`config.mk`:
```
export PLATFORM = asap7
export DESIGN_NAME = uart_frame_parser
export DESIGN_NICKNAME = d
export VERILOG_FILES = /design/src/rtl/uart_frame_parser.sv
export SDC_FILE = /design/constraint.sdc
export NUM_CORES = 1
export LEC_CHECK = 0
export ABC_AREA = 1
export BUFFER_PORTS_ARGS = -buffer_cell BUFx2_ASAP7_75t_R
export CAP_MARGIN = 20
export CORE_AREA = 2 2 10.6 19.3
export CORNER = TC
export DETAILED_ROUTE_END_ITERATION = 12
export DIE_AREA = 0 0 12.6 21.3
export PLACE_DENSITY = 0.69
export SETUP_SLACK_MARGIN = 2.0
export SLEW_MARGIN = 20
export SYNTH_ARGS = -nofsm -noshare
export SYNTH_HDL_FRONTEND = slang
export SYNTH_SLANG_ARGS = --single-unit
```
`constraint.sdc`:
```
# times in ps, capacitances in fF
create_clock -name clk -period 960 [get_ports clk]
set_input_delay 144 -clock clk [delete_from_list [all_inputs] [get_ports clk]]
set_output_delay 144 -clock clk [all_outputs]
set_load 5 [all_outputs]
```
`src/rtl/uart_frame_parser.sv`:
```
// uart_frame_parser: byte-stream frame parser behind the UART receive path.
// Hunts for a HEAD0/HEAD1 header, reads LEN, streams LEN payload bytes and
// checks an 8-bit wrap-around checksum of LEN plus the payload. Each frame
// that gets past the header ends with exactly one frame_done or frame_err
// strobe. An inter-byte timeout aborts frames that stall mid-stream.
//
// Ports:
//   clk, rst             clock, synchronous active-high reset
//   uart_rdata[7:0]      received byte, sampled on the rising edge of valid
//   uart_rdata_valid     byte-valid level (new byte = rising edge)
//   uart_rdata_error     receive error for the current byte
//   payload_data[7:0]    payload byte, held until the next payload byte
//   payload_valid        one-cycle strobe per payload byte
//   payload_last         high with the final payload byte
//   frame_done           one-cycle strobe: checksum good
//   frame_err            one-cycle strobe: frame aborted
//   err_code[1:0]        0 checksum, 1 length, 2 timeout, 3 byte error
//   frame_len[7:0]       LEN of the last frame that reached the checksum
//   busy                 high whenever a frame is being parsed
module uart_frame_parser #(
  parameter logic [7:0]  HEAD0          = 8'h55,
  parameter logic [7:0]  HEAD1          = 8'hAA,
  parameter int unsigned MAX_LEN        = 64,
  parameter int unsigned TIMEOUT_CYCLES = 100000
) (
  input  logic       clk,
  input  logic       rst,
  input  logic [7:0] uart_rdata,
  input  logic       uart_rdata_valid,
  input  logic       uart_rdata_error,
  output logic [7:0] payload_data,
  output logic       payload_valid,
  output logic       payload_last,
  output logic       frame_done,
  output logic       frame_err,
  output logic [1:0] err_code,
  output logic [7:0] frame_len,
  output logic       busy
);

  localparam int unsigned TW        = $clog2(TIMEOUT_CYCLES);
  localparam logic [TW-1:0] TMO_LAST = TW'(TIMEOUT_CYCLES - 1);
  localparam logic [7:0] MAX_LEN_B  = 8'(MAX_LEN);

  localparam logic [1:0] ERR_CSUM = 2'd0;
  localparam logic [1:0] ERR_LEN  = 2'd1;
  localparam logic [1:0] ERR_TMO  = 2'd2;
  localparam logic [1:0] ERR_BYTE = 2'd3;

  typedef enum logic [2:0] {
    S_IDLE,
    S_HDR1,
    S_LEN,
    S_PAY,
    S_CSUM
  } state_e;

  state_e          state_q, state_d;
  logic            valid_q;
  logic [7:0]      rem_q, rem_d;
  logic [7:0]      sum_q, sum_d;
  logic [7:0]      len_q, len_d;
  logic [TW-1:0]   tmo_q, tmo_d;
  logic [7:0]      pdata_q, pdata_d;
  logic            pvalid_q, pvalid_d;
  logic            plast_q, plast_d;
  logic            done_q, done_d;
  logic            err_q, err_d;
  logic [1:0]      code_q, code_d;
  logic [7:0]      flen_q, flen_d;
  logic            busy_q, busy_d;
  logic            stb_c;

  // One byte per rising edge of the valid level.
  assign stb_c = uart_rdata_valid & ~valid_q;

  // State register.
  always_ff @(posedge clk) begin
    if (rst) begin
      state_q <= S_IDLE;
    end else begin
      state_q <= state_d;
    end
  end

  // Next-state, datapath and output decode.
  always_comb begin
    state_d  = state_q;
    rem_d    = rem_q;
    sum_d    = sum_q;
    len_d    = len_q;
    tmo_d    = tmo_q;
    pdata_d  = pdata_q;
    pvalid_d = 1'b0;
    plast_d  = 1'b0;
    done_d   = 1'b0;
    err_d    = 1'b0;
    code_d   = code_q;
    flen_d   = flen_q;

    if (state_q == S_IDLE) begin
      tmo_d = '0;
      // Errored bytes never open a frame.
      if (stb_c && !uart_rdata_error && uart_rdata == HEAD0) begin
        state_d = S_HDR1;
      end
    end else if (stb_c) begin
      // A byte arriving on the timeout cycle wins over the timeout.
      tmo_d = '0;
      if (uart_rdata_error) begin
        err_d   = 1'b1;
        code_d  = ERR_BYTE;
        state_d = S_IDLE;
      end else begin
        case (state_q)
          S_HDR1: begin
            if (uart_rdata == HEAD1) begin
              state_d = S_LEN;
            end else if (uart_rdata != HEAD0) begin
              state_d = S_IDLE;
            end
          end
          S_LEN: begin
            rem_d = uart_rdata;
            sum_d = uart_rdata;
            len_d = uart_rdata;
            if (uart_rdata > MAX_LEN_B) begin
              err_d   = 1'b1;
              code_d  = ERR_LEN;
              state_d = S_IDLE;
            end else if (uart_rdata == 8'd0) begin
              state_d = S_CSUM;
            end else begin
              state_d = S_PAY;
            end
          end
          S_PAY: begin
            pdata_d  = uart_rdata;
            pvalid_d = 1'b1;
            plast_d  = (rem_q == 8'd1);
            sum_d    = sum_q + uart_rdata;
            rem_d    = rem_q - 8'd1;
            if (rem_q == 8'd1) begin
              state_d = S_CSUM;
            end
          end
          S_CSUM: begin
            flen_d = len_q;
            if (uart_rdata == sum_q) begin
              done_d = 1'b1;
            end else begin
              err_d  = 1'b1;
              code_d = ERR_CSUM;
            end
            state_d = S_IDLE;
          end
          default: state_d = S_IDLE;
        endcase
      end
    end else if (tmo_q == TMO_LAST) begin
      err_d   = 1'b1;
      code_d  = ERR_TMO;
      state_d = S_IDLE;
    end else begin
      tmo_d = tmo_q + TW'(1);
    end

    // busy follows the state being entered so it drops with the end strobe.
    busy_d = (state_d != S_IDLE);
  end

  // Datapath and output registers.
  always_ff @(posedge clk) begin
    if (rst) begin
      valid_q  <= 1'b0;
      rem_q    <= '0;
      sum_q    <= '0;
      len_q    <= '0;
      tmo_q    <= '0;
      pdata_q  <= '0;
      pvalid_q <= 1'b0;
      plast_q  <= 1'b0;
      done_q   <= 1'b0;
      err_q    <= 1'b0;
      code_q   <= '0;
      flen_q   <= '0;
      busy_q   <= 1'b0;
    end else begin
      valid_q  <= uart_rdata_valid;
      rem_q    <= rem_d;
      sum_q    <= sum_d;
      len_q    <= len_d;
      tmo_q    <= tmo_d;
      pdata_q  <= pdata_d;
      pvalid_q <= pvalid_d;
      plast_q  <= plast_d;
      done_q   <= done_d;
      err_q    <= err_d;
      code_q   <= code_d;
      flen_q   <= flen_d;
      busy_q   <= busy_d;
    end
  end

  assign payload_data  = pdata_q;
  assign payload_valid = pvalid_q;
  assign payload_last  = plast_q;
  assign frame_done    = done_q;
  assign frame_err     = err_q;
  assign err_code      = code_q;
  assign frame_len     = flen_q;
  assign busy          = busy_q;

endmodule

```
# Word level (Yosys, flattened, before mapping)
# Cells that the tools add are included.
# word_totals
regBits	68
latchBits	0
ram_bits	0
romBits	0
in_bits	12
output_inout_bits	23
word_cells	83
mem_count	0
# op_classes
n_addsub	3
n_mul	0
div	0
order_cmp	1
eq_ne	13
n_shift	0
muxes	27
n_bitwise	7
n_reduce_logical	18
# ops
cell	n
8-bit one-hot mux with 2 select lines	2
3-bit 2-to-1 mux	10
17-bit by 1-bit adder with 17-bit output, second input constant	1
17-bit == test, second input constant	1
4-bit AND reduction	4
2-bit 2-to-1 mux	5
5-bit OR reduction	2
3-bit one-hot mux with 3 select lines	1
8-bit adder	1
8-bit by 1-bit == test with 1-bit output, second input constant	1
8-bit by 7-bit == test with 1-bit output, second input constant	1
8-bit == test	1
8-bit == test, second input constant	1
8-bit by 7-bit > comparator with 1-bit output, second input constant	1
8-bit logical NOT	1
4-bit != test, second input constant	2
8-bit by 7-bit != test with 1-bit output, second input constant	1
8-bit by 1-bit subtractor with 8-bit output, second input constant	1
1-bit 2-to-1 mux	7
3-bit by 2-bit == test with 1-bit output, second input constant	2
1-bit inverter	6
5-bit AND reduction	1
4-bit by 2-bit != test with 1-bit output, second input constant	1
2-bit one-hot mux with 2 select lines	1
12 further kinds	14

# Logic depth before layout (Yosys ltp)
# Gate-level depths: netlist of run 1.
# depth
word_depth	8
ltp_mapped	13
mapped_depth_nobuf	13

# Worst setup path after synthesis of run 1
# OpenSTA, ideal clock, no wires.
# synth_path
path_type	input port to flip-flop
startpoint	input port uart_rdata[0]
endpoint	register sum_q[6]
setup_ps	20.7
t_arrival_ps	382.2
required_ps	939.3
slack_ps	557.1
path_stages	13
path_buffers	0
path_cell_list	INVx1 -> NOR2x1 -> FAx1 -> INVx1 -> FAx1 -> INVx1 -> FAx1 -> NOR2x1 -> NOR2x1 -> AO21x1 -> AND2x2 -> OAI21x1 -> AOI21x1
# synth_between
elab_chain_len	2
# synth_lines
item	line_no	text
start: declaration	28	input logic [7:0] uart_rdata,
8-bit adder	141	sum_d = sum_q + uart_rdata;
8-bit one-hot mux with 2 select lines	115	case (state_q)
end signal: assignment	191	sum_q <= sum_d;
end: declaration	61	logic [7:0] sum_q, sum_d;
# No other way between the ends.
# A chain may end at the register's enable or synchronous reset.

# Worst setup path after layout of run 1
# layout_path
startpoint	register state_q[2]
endpoint	register rem_q[5]
# layout_between
elab_chain_len	3
elab_cells_between_ends	7
cone_classes	eq/ne: 2; mux: 1; bitwise: 1; reduce/logical: 3
# layout_lines
item	line_no	text
start: declaration	58	state_e state_q, state_d;
start signal: assignment	82	state_q <= state_d;
3-bit by 2-bit == test with 1-bit output or 3-bit logical NOT (tied branches)	115, 101	
2-bit nonzero test (no line) or 1-bit inverter (tied branches)	--	
4-bit AND reduction (no line)	--	
end signal: assignment	190	rem_q <= rem_d;
end: declaration	60	logic [7:0] rem_q, rem_d;
# Several ways; a longest one is shown, not always the timed one.

==> results.py, run 1 <==
metrics = {
    "status": {
        "status": "completed",
    },
    "critical_path": {
        "cp-end-kind": "flip-flop",
        "path_max_fanout": 13,
        "start_kind": "flip-flop",
        "crit_arrival_ps": 444,
        "path_class": "reg2reg",
        "cpPeakStageDelay_ps": 79,
        "path_cells": "INVx2 > NOR2x2 > NAND2x1 > INVx1 > AND2x2 > AO21x1 > AOI221x1",
        "required_ps": 1009,
        "critPathBufInv": 2,
        "cp_top_family": "simple AND/OR/NAND/NOR gates",
        "cp_slowest_cell": "INVx1",
    },
    "placed_design": {
        "place_congestion": 0.545,
        "io_buffers": 34,
        "hpwl_um": 895,
    },
    "clocking": {
        "root_buffer": "BUFx4",
        "postCtsSetupBuffers": 0,
        "clk_latency_ps": 64,
        "holdBufCountCts": 0,
        "cts_buffers": 9,
        "cts.sinks": 68,
        "cts_resized": 0,
        "path_clk_slew_ps": 23,
        "htree_levels": 3,
        "cts_tree": "built",
        "cts_max_path_buffers": 2,
    },
    "logic_synthesis": {
        "syn_avg_cell_area_um2": 0.121,
        "synth.distinct_cells": 33,
        "postSynthCellCount": 473,
        "ys_warn_count": 1,
        "syn_area_um2": 57.3,
        "synth_nets": 488,
        "ys_async_sr_fraction_pct": 0,
        "ys_ff_latch": 68,
        "ys.flop_type": "DFFHQNx1",
        "yosysSeqAreaShare_pct": 34.6,
    },
    "timing": {
        "setup-tns-final_ps": 0,
        "drv_slew": 0,
        "fmax_mhz": 2530,
        "period_needed_ps": 395,
        "finClkSkew_ps": 4.31,
        "hold_slack_ps": 63.5,
        "setup_viol": 0,
        "hold_violations": 0,
        "worst_pin_slew_ps": 218,
        "rsz0062_at_grt": "no",
        "finalCritPeriodShare_pct": 41.2,
        "relSlewSlack_pct": 31.8,
    },
    "detailed_routing": {
        "drt-initial-drc-count": 82,
        "drc": 0,
        "viasPerCell": 6.06,
        "vias": 3829,
        "drtPass1Iterations": 3,
        "drt_wl_total_um": 1110,
        "routedWlPerCell_um": 1.75,
        "postRouteAntennaNets": 0,
    },
    "finish": {
        "diodes": 0,
        "fill_cells": 801,
        "final_cell_mix": "83 x INVx1, 68 x DFFHQNx1, 43 x NAND2x1, 41 x NOR2x1, 34 x BUFx2",
        "syn2layout_area_growth_pct": 12.9,
        "layout-drive-gt1-share_pct": 30.2,
        "regArea_um2": 19.8,
        "nNetsFinal": 516,
        "multi_input_comb_area_um2": 32.0,
        "final_common_cell": "INVx1",
    },
    "grt": {
        "grt_max_degree": 37,
        "grt_pass1_vias": 3875,
        "grt.total_usage_pct": 5.18,
        "overflow": 0,
        "grt_pass1_wl_um": 1810,
    },
    "floorplan": {
        "core_um2": 145,
        "pin_count": 35,
        "fp.dieArea_um2": 268,
        "die_x_um": 12.6,
        "rows": 63,
        "fp.dieH_um": 21.3,
        "start_util_pct": 39.5,
    },
    "flow_run": {
        "max_cap_violations": 0,
    },
    "pwr": {
        "irDropWorstVdd_uv": 969,
        "cellPowerDensity_nw_per_um2": 2770,
        "fin_total_pwr_uw": 179,
        "leakage_uw": 0.0590,
    },
    "worst_hold_path": {
        "hold_class": "reg2reg",
    },
}
## routing by layer
metal	track usage [%]	up-vias	wire length (µm)
M1	-	1574	-
M2	8.30	2078	339
M3	12.6	143	657
M4	1.28	34	54
M5	2.62	0	57
M6	0	0	0
M7	0	-	0
## stage by stage
step / utilization (%) / area [µm²] / std cells / worst slack [ps]
5_1_grt: 44.5 / 64.6 / 632 / 552
3_5_place_dp: 42.7 / 62.0 / 616 / 506
2_1_floorplan: - / 57.3 / 473 / 557
3_3_place_gp: 42.7 / 62.0 / 616 / 509
6_report: 44.5 / 64.6 / 632 / 565
4_1_cts: 44.5 / 64.6 / 632 / 567
## cell usage after synthesis, types with 5 or more instances
cell / instances / area [µm²]
AND2x2: 22 / 1.92
AND3x1: 17 / 1.49
AO21x1: 28 / 2.45
AOI21x1: 21 / 2.45
BUFx2: 8 / 0.583
BUFx3: 7 / 0.612
DFFHQNx1: 68 / 19.8
INVx1: 83 / 3.63
NAND2x1: 43 / 3.76
NAND2x2: 6 / 0.875
NAND3x1: 8 / 1.28
NOR2x1: 41 / 3.59
NOR2x2: 7 / 1.02
OA211x2: 23 / 2.68
OA21x2: 28 / 2.86
OAI21x1: 21 / 2.45
OR3x1: 6 / 0.525
XOR2x2: 5 / 0.802
## where the power goes
part	total (µW)	switching (µW)	internal, µW
Combinational	8.93	6.00	2.89
Clock	86.6	31.8	54.8
Sequential	83.4	0.0341	83.3
## registers in the layout, summed over array words and instances (netlist names)
signal,cells
busy,1
frame_err,1
rem_q,8
payload_valid,1
tmo_q,17
err_code,2
frame_len,8
frame_done,1
valid_q,1
payload_data,8
len_q,8
sum_q,8
state_q,3
payload_last,1
## worst register-to-register path, stage delays in order (launching register included)
cell,delay (ps)
DFFHQNx1,73
INVx2,23
NOR2x2,24
NAND2x1,62
INVx1,80
AND2x2,63
AO21x1,37
AOI221x1,19
## kinds of logic after synthesis
group | after synthesis | share of synthesized area [%]
buffers and inverters | 105 | 9.52
DFF | 68 | 34.6
AOI/OAI and AO/OA | 125 | 23.9
adders and majority gates | 3 | 1.07
xor gates and xnor gates | 8 | 2.24
and+or+nand+nor | 164 | 28.6
## path summary, 6_finish.rpt
| kind | cells after the start | startpoint | slack, ps | to |
|---|---|---|---|---|
| worst min-delay path | 3 | err_code[1] | 64 | err_code[1] |
| worst min register to register | 3 | err_code[1] | 64 | err_code[1] |
| worst max-delay path | 7 | state_q[2] | 565 | rem_q[5] |
| worst max register to register | 7 | state_q[2] | 565 | rem_q[5] |
## cell type report
cell class	instances	area share, %
tap	126	5.68
timing repair buffer	34	3.83
sequential	68	30.7
clock inverter	2	0.226
clock buffer	14	3.95
multi-input combinational	300	49.5
inverter	88	6.18
(Power assumes the default switching activity.)
==> run 2, diff against run 1 <==
--- a/config.mk
+++ b/config.mk
@@ -5,13 +5,13 @@
 export SDC_FILE = /design/constraint.sdc
 export NUM_CORES = 1
 export LEC_CHECK = 0
-export ABC_AREA = 1
+export ABC_AREA = 0
 export BUFFER_PORTS_ARGS = -buffer_cell BUFx2_ASAP7_75t_R
 export CAP_MARGIN = 20
-export CORE_AREA = 2 2 10.6 19.3
+export CORE_AREA = 2 2 10.2 18.5
 export CORNER = TC
 export DETAILED_ROUTE_END_ITERATION = 12
-export DIE_AREA = 0 0 12.6 21.3
+export DIE_AREA = 0 0 12.2 20.5
 export PLACE_DENSITY = 0.69
 export SETUP_SLACK_MARGIN = 2.0
 export SLEW_MARGIN = 20
==> constraint.sdc (replaced) <==
# times in ps, capacitances in fF
create_clock -name clk -period 413 [get_ports clk]
set_input_delay 61.95 -clock clk [delete_from_list [all_inputs] [get_ports clk]]
set_output_delay 61.95 -clock clk [all_outputs]
set_load 5 [all_outputs]
==> results.py, run 2 <==
metrics = {
    "clocking": {
        "cts_resized": 0,
        "path_clk_slew_ps": 24,
        "postCtsSetupBuffers": 0,
        "cts_buffers": 9,
        "cts_max_path_buffers": 2,
        "cts.sinks": 68,
        "clk_latency_ps": 64,
        "htree_levels": 3,
        "holdBufCountCts": 0,
        "root_buffer": "BUFx4",
        "cts_tree": "built",
    },
    "timing": {
        "setup-tns-final_ps": 0,
        "period_needed_ps": 373,
        "worst_pin_slew_ps": 138,
        "hold_violations": 0,
        "relSlewSlack_pct": 56.7,
        "drv_slew": 0,
        "finClkSkew_ps": 4.65,
        "fmax_mhz": 2680,
        "rsz0062_at_grt": "no",
        "setup_viol": 0,
        "finalCritPeriodShare_pct": 90.2,
    },
    "detailed_routing": {
        "drt_wl_total_um": 963,
        "drc": 0,
        "vias": 3569,
        "drtPass1Iterations": 4,
        "routedWlPerCell_um": 1.74,
        "drt-initial-drc-count": 108,
        "viasPerCell": 6.45,
        "postRouteAntennaNets": 0,
    },
    "pwr": {
        "irDropWorstVdd_uv": 2040,
        "p_int_uw": 305,
        "leakage_uw": 0.0556,
        "netSwitchingPower_uw": 81.6,
        "seqPwrFrac_pct": 50.2,
        "swShare_pct": 21.1,
        "pwr-share-clk_pct": 45.7,
        "comb_power_share_pct": 4.2,
        "cellPowerDensity_nw_per_um2": 6560,
    },
    "logic_synthesis": {
        "synth_nets": 420,
        "synth_top_area_cell": "DFFHQNx1",
        "syn_area_um2": 52.2,
        "synth.distinct_cells": 35,
        "syn_avg_cell_area_um2": 0.129,
        "yosysMostFrequentCell": "DFFHQNx1",
        "ys_ff_latch": 68,
        "ys.flop_type": "DFFHQNx1",
        "ys_top_cells_by_count": "68 x DFFHQNx1, 53 x INVx1, 42 x NAND2x1",
        "yosysSeqAreaShare_pct": 38.0,
        "postSynthCellCount": 405,
        "ys_async_sr_fraction_pct": 0,
        "ys_warn_count": 1,
        "synth_top_cell_area_share_pct": 38.0,
        "synth.area.top_cells": "DFFHQNx1 38%, OA211x2 7.6%, NAND2x1 7.0%",
    },
    "critical_path": {
        "required_ps": 472,
        "cp-startpoint": "sum_q[0]",
        "reg2regPathDepth": 12,
        "reg2reg_from": "sum_q[0]",
        "cp-end-kind": "flip-flop",
        "start_kind": "flip-flop",
        "crit_arrival_ps": 431,
        "path_class": "reg2reg",
        "path_max_fanout": 4,
        "ff2ff_setup_slack_ps": 40,
        "r2r_end": "sum_q[6]",
    },
    "finish": {
        "layout-drive-gt1-share_pct": 33.7,
        "syn2layout_area_growth_pct": 12.8,
        "top_register": "tmo_q",
        "final_common_cell": "DFFHQNx1",
        "final_cell_mix": "68 x DFFHQNx1, 53 x INVx1, 42 x NAND2x1, 35 x BUFx2, 34 x OA211x2",
        "diodes": 0,
        "final_cell_area_um2": 58.9,
        "largest_register_ff_count": 17,
        "nNetsFinal": 444,
    },
    "status": {
        "status": "completed",
    },
    "placed_design": {
        "placed_area_um2": 56.6,
        "io_buffers": 34,
        "hpwl_um": 681,
        "place_congestion": 0.537,
    },
    "grt": {
        "grt_pass1_vias": 3252,
        "overflow": 0,
        "grt_pass1_wl_um": 1580,
        "grt.total_usage_pct": 4.83,
        "grt_max_degree": 39,
    },
    "worst_hold_path": {
        "worst_hold_path.endpoint": "valid_q",
        "min-delay-start": "uart_rdata_valid",
        "hold_class": "in2reg",
        "whs_path_depth": 2,
    },
    "floorplan": {
        "start_util_pct": 39.8,
        "die_x_um": 12.2,
        "fp.dieArea_um2": 250,
        "pin_count": 35,
        "fp.dieH_um": 20.5,
        "rows": 60,
        "core_um2": 131,
    },
    "flow_run": {
        "max_cap_violations": 0,
    },
}
==> run 2: cell count changes after synthesis, moves of 11 or more <==
cell	delta
OA211x2	+11
XNOR2x2	+11
OAI21x1	-16
NOR2x1	-32
OA21x2	-14
AOI21x1	-16
BUFx2	+16
INVx1	-30
==> run 2: through the flow <==
step	utilization (%)	setup slack [ps]	hold WS, ps	std cells	power, µW
after floorplan	-	44.4	56.1	405	215
after global placement	43.1	34.4	59.3	538	218
after detailed placement	43.1	28.5	59.0	538	218
after CTS	44.9	39.8	19.5	553	388
after global routing	44.9	20.6	17.7	553	395
final	44.9	40.4	21.9	553	386
==> run 2: final cells by class <==
class | count | area [µm²]
fill | 634 | 72.4
multi-input combinational | 258 | 28.0
sequential | 68 | 19.8
tap | 120 | 3.50
timing repair buffer | 39 | 2.92
inverter | 53 | 2.32
clock buffer | 14 | 2.19
clock inverter | 1 | 0.0729
==> run 2: cells by family after synthesis <==
logic type | after synthesis | synth area share [%]
AO/OA/AOI/OAI | 98 | 21.7
adder cells (fa/ha/maj) | 8 | 2.43
flip-flops | 68 | 38.0
XOR/XNOR | 21 | 6.51
AND/OR/NAND/NOR | 131 | 23.1
buffers and inverters | 79 | 8.24
==> run 2: worst max-delay path by stage <==
stage,end,slack [ps]
finish,sum_q[6],40
global route,sum_q[6],21
CTS,sum_q[6],40
detailed placement,sum_q[6],29
global placement,sum_q[6],34
floorplan,sum_q[6],44
==> run 2: power by group through the flow <==
stage	clock, µW	combinational [µW]	sequential, µW
after floorplan	0	13.2	202
after global placement	0	16.1	202
after detailed placement	0	16.1	202
after CTS	178	16.1	194
after global routing	184	16.9	194
final	176	16.1	194
==> run 2: metal layers <==
| layer | vias to the layer above | GRT usage [%] | part of all wire [%] | wire length, µm |
|---|---|---|---|---|
| M1 | 1435 | - | - | - |
| M7 | - | 0 | 0 | 0 |
| M5 | 0 | 1.71 | 2.7 | 26 |
| M3 | 182 | 9.04 | 48 | 458 |
| M2 | 1922 | 11.2 | 41 | 392 |
| M6 | 0 | 0 | 0 | 0 |
| M4 | 30 | 1.70 | 8.9 | 86 |
==> run 2: critical path, cell delays in order (launching register included) <==
cell      delay, ps
DFFHQNx1         67
INVx1            17
AND2x2           24
FAx1             20
INVx1            17
FAx1             23
INVx1            22
FAx1             36
MAJx2            33
MAJx2            27
XNOR2x2          36
AND4x1           17
OR3x1            28
==> run 3, diff against run 2 <==
--- a/config.mk
+++ b/config.mk
@@ -8,11 +8,11 @@
 export ABC_AREA = 0
 export BUFFER_PORTS_ARGS = -buffer_cell BUFx2_ASAP7_75t_R
 export CAP_MARGIN = 20
-export CORE_AREA = 2 2 10.2 18.5
+export CORE_AREA = 2 2 12.4 22.8
 export CORNER = TC
 export DETAILED_ROUTE_END_ITERATION = 12
-export DIE_AREA = 0 0 12.2 20.5
-export PLACE_DENSITY = 0.69
+export DIE_AREA = 0 0 14.4 24.8
+export PLACE_DENSITY = 0.53
 export SETUP_SLACK_MARGIN = 2.0
 export SLEW_MARGIN = 20
 export SYNTH_ARGS = -nofsm -noshare
==> results.py, run 3 (synthesized netlist as in run 2, its figures left out) <==
metrics = {
    "status": {
        "status": "completed",
    },
    "detailed_routing": {
        "viasPerCell": 6.12,
        "drc": 0,
        "drt-initial-drc-count": 92,
        "route.m3.wl_um": 660,
        "postRouteAntennaNets": 0,
        "wl_m2_um": 414,
        "drt_wl_total_um": 1170,
        "routedWlPerCell_um": 1.98,
        "vias": 3592,
        "wl_m4_um": 57,
        "drtPass1Iterations": 4,
    },
    "pwr": {
        "pwr-share-clk_pct": 46.9,
        "cellPowerDensity_nw_per_um2": 6600,
        "swShare_pct": 22.2,
        "p_int_uw": 308,
        "irDropWorstVdd_uv": 1770,
        "seqPwrFrac_pct": 48.9,
        "netSwitchingPower_uw": 87.8,
        "leakage_uw": 0.0559,
        "comb_power_share_pct": 4.2,
    },
    "placed_design": {
        "placed_area_um2": 57.6,
        "place_congestion": 0.525,
        "placed_cells": 571,
        "io_buffers": 34,
        "post-place-ws_ps": 41.2,
        "hpwl_um": 890,
    },
    "timing": {
        "hold_violations": 0,
        "relSlewSlack_pct": 53.5,
        "finalCritPeriodShare_pct": 90.1,
        "finClkSkew_ps": 3.88,
        "setup_viol": 0,
        "rsz0062_at_grt": "no",
        "fin_ws_ps": 40.7,
        "period_needed_ps": 372,
        "drv_slew": 0,
        "setup-tns-final_ps": 0,
        "worst_pin_slew_ps": 149,
        "fmax_mhz": 2690,
        "hold_slack_ps": 18.7,
    },
    "critical_path": {
        "critPathBufInv": 3,
        "ff2ff_setup_slack_ps": 41,
        "cp_top_family": "adder cells",
        "path_max_fanout": 4,
        "cp_slowest_cell": "DFFHQNx1",
        "reg2reg_from": "sum_q[0]",
        "r2r_end": "sum_q[6]",
        "cpPeakStageDelay_ps": 67,
        "crit_arrival_ps": 433,
        "cp-end-kind": "flip-flop",
        "required_ps": 474,
        "reg2regPathDepth": 12,
        "path_cells": "INVx1 > AND2x2 > FAx1 > INVx1 > FAx1 > INVx1 > FAx1 > MAJx2 > MAJx2 > XNOR2x2 > AND4x1 > OR3x1",
        "path_class": "reg2reg",
        "start_kind": "flip-flop",
    },
    "finish": {
        "syn2layout_area_growth_pct": 15.1,
        "layout-drive-gt1-share_pct": 34.0,
        "top_register": "tmo_q",
        "final_common_cell": "DFFHQNx1",
        "final_cell_mix": "68 x DFFHQNx1, 53 x INVx1, 42 x NAND2x1, 34 x OA211x2, 34 x BUFx2",
        "final_cell_area_um2": 60.0,
        "diodes": 0,
        "fill_cells": 1008,
        "fin_cells": 587,
        "nNetsFinal": 445,
        "largest_register_ff_count": 17,
    },
    "floorplan": {
        "fp.dieH_um": 24.8,
        "pin_count": 35,
        "rows": 76,
        "die_x_um": 14.4,
        "core_um2": 212,
        "fp.dieArea_um2": 357,
        "start_util_pct": 24.6,
    },
    "clocking": {
        "postCtsSetupBuffers": 0,
        "root_buffer": "BUFx4",
        "cts_buffers": 9,
        "cts.sinks": 68,
        "holdBufCountCts": 0,
        "path_clk_slew_ps": 24,
        "cts_resized": 0,
        "clk_latency_ps": 65,
        "htree_levels": 3,
        "cts_tree": "built",
        "cts_max_path_buffers": 2,
    },
    "worst_hold_path": {
        "min-delay-start": "uart_rdata_valid",
        "hold_class": "in2reg",
        "worst_hold_path.endpoint": "valid_q",
        "whs_path_depth": 2,
    },
    "grt": {
        "grt_max_degree": 39,
        "grt_pass1_wl_um": 1820,
        "overflow": 0,
        "grt.total_usage_pct": 4.02,
        "grt_pass1_vias": 3535,
    },
    "flow_run": {
        "max_cap_violations": 0,
    },
}
## run 3: cell types whose count changed in the layout (fill, tap and decap cells not counted)
cell,delta
BUFx4f,+1
INVx6,+1
BUFx2,-1
BUFx3,+1
## run 3: layout make-up
class	count	area (µm²)	area share [%]
clock buffers	14	2.23	3.72
clock inverters	2	0.190	0.316
flip-flops and latches	68	19.8	33.0
inverters	53	2.32	3.86
well taps	152	4.43	7.38
multi-input cells	258	28.0	46.7
repair buffers	40	3.00	5.00
## run 3: layer usage
layer	track usage, %	share of wire (%)
M6	0	0
M7	0	0
M4	1.13	4.9
M5	1.62	2.8
M2	7.32	36
M3	9.22	57
## run 3: power groups by stage
stage                     Clock [µW]  Combinational (µW)  Sequential (µW)
final                            186                16.8              194
after floorplan                    0                13.2              202
after global routing             195                17.7              194
after CTS                        188                17.0              194
after detailed placement           0                16.9              202
after global placement             0                16.8              202
## run 3: worst max path at each step
stage	startpoint	endpoint	slack [ps]	depth (start not counted)
final	sum_q[0]	sum_q[6]	41	12
after CTS	sum_q[0]	sum_q[6]	40	12
after detailed placement	uart_rdata[0]	sum_q[6]	41	12
after global placement	uart_rdata[0]	sum_q[6]	45	12
after floorplan	uart_rdata[0]	sum_q[6]	44	12
after global routing	sum_q[0]	sum_q[6]	28	12
## run 3: per-stage QoR
step,power (µW),utilization [%]
finish,396,28.4
global placement,219,27.2
detailed placement,219,27.2
global route,406,28.4
CTS,399,28.4
floorplan,215,-
## run 3: worst reg2reg max path, stage delays in order, from the launching register on
cell and delay, ps:
DFFHQNx1 67, INVx1 17, AND2x2 24, FAx1 21, INVx1 18, FAx1 23
INVx1 22, FAx1 36, MAJx2 33, MAJx2 27, XNOR2x2 36, AND4x1 17
OR3x1 28
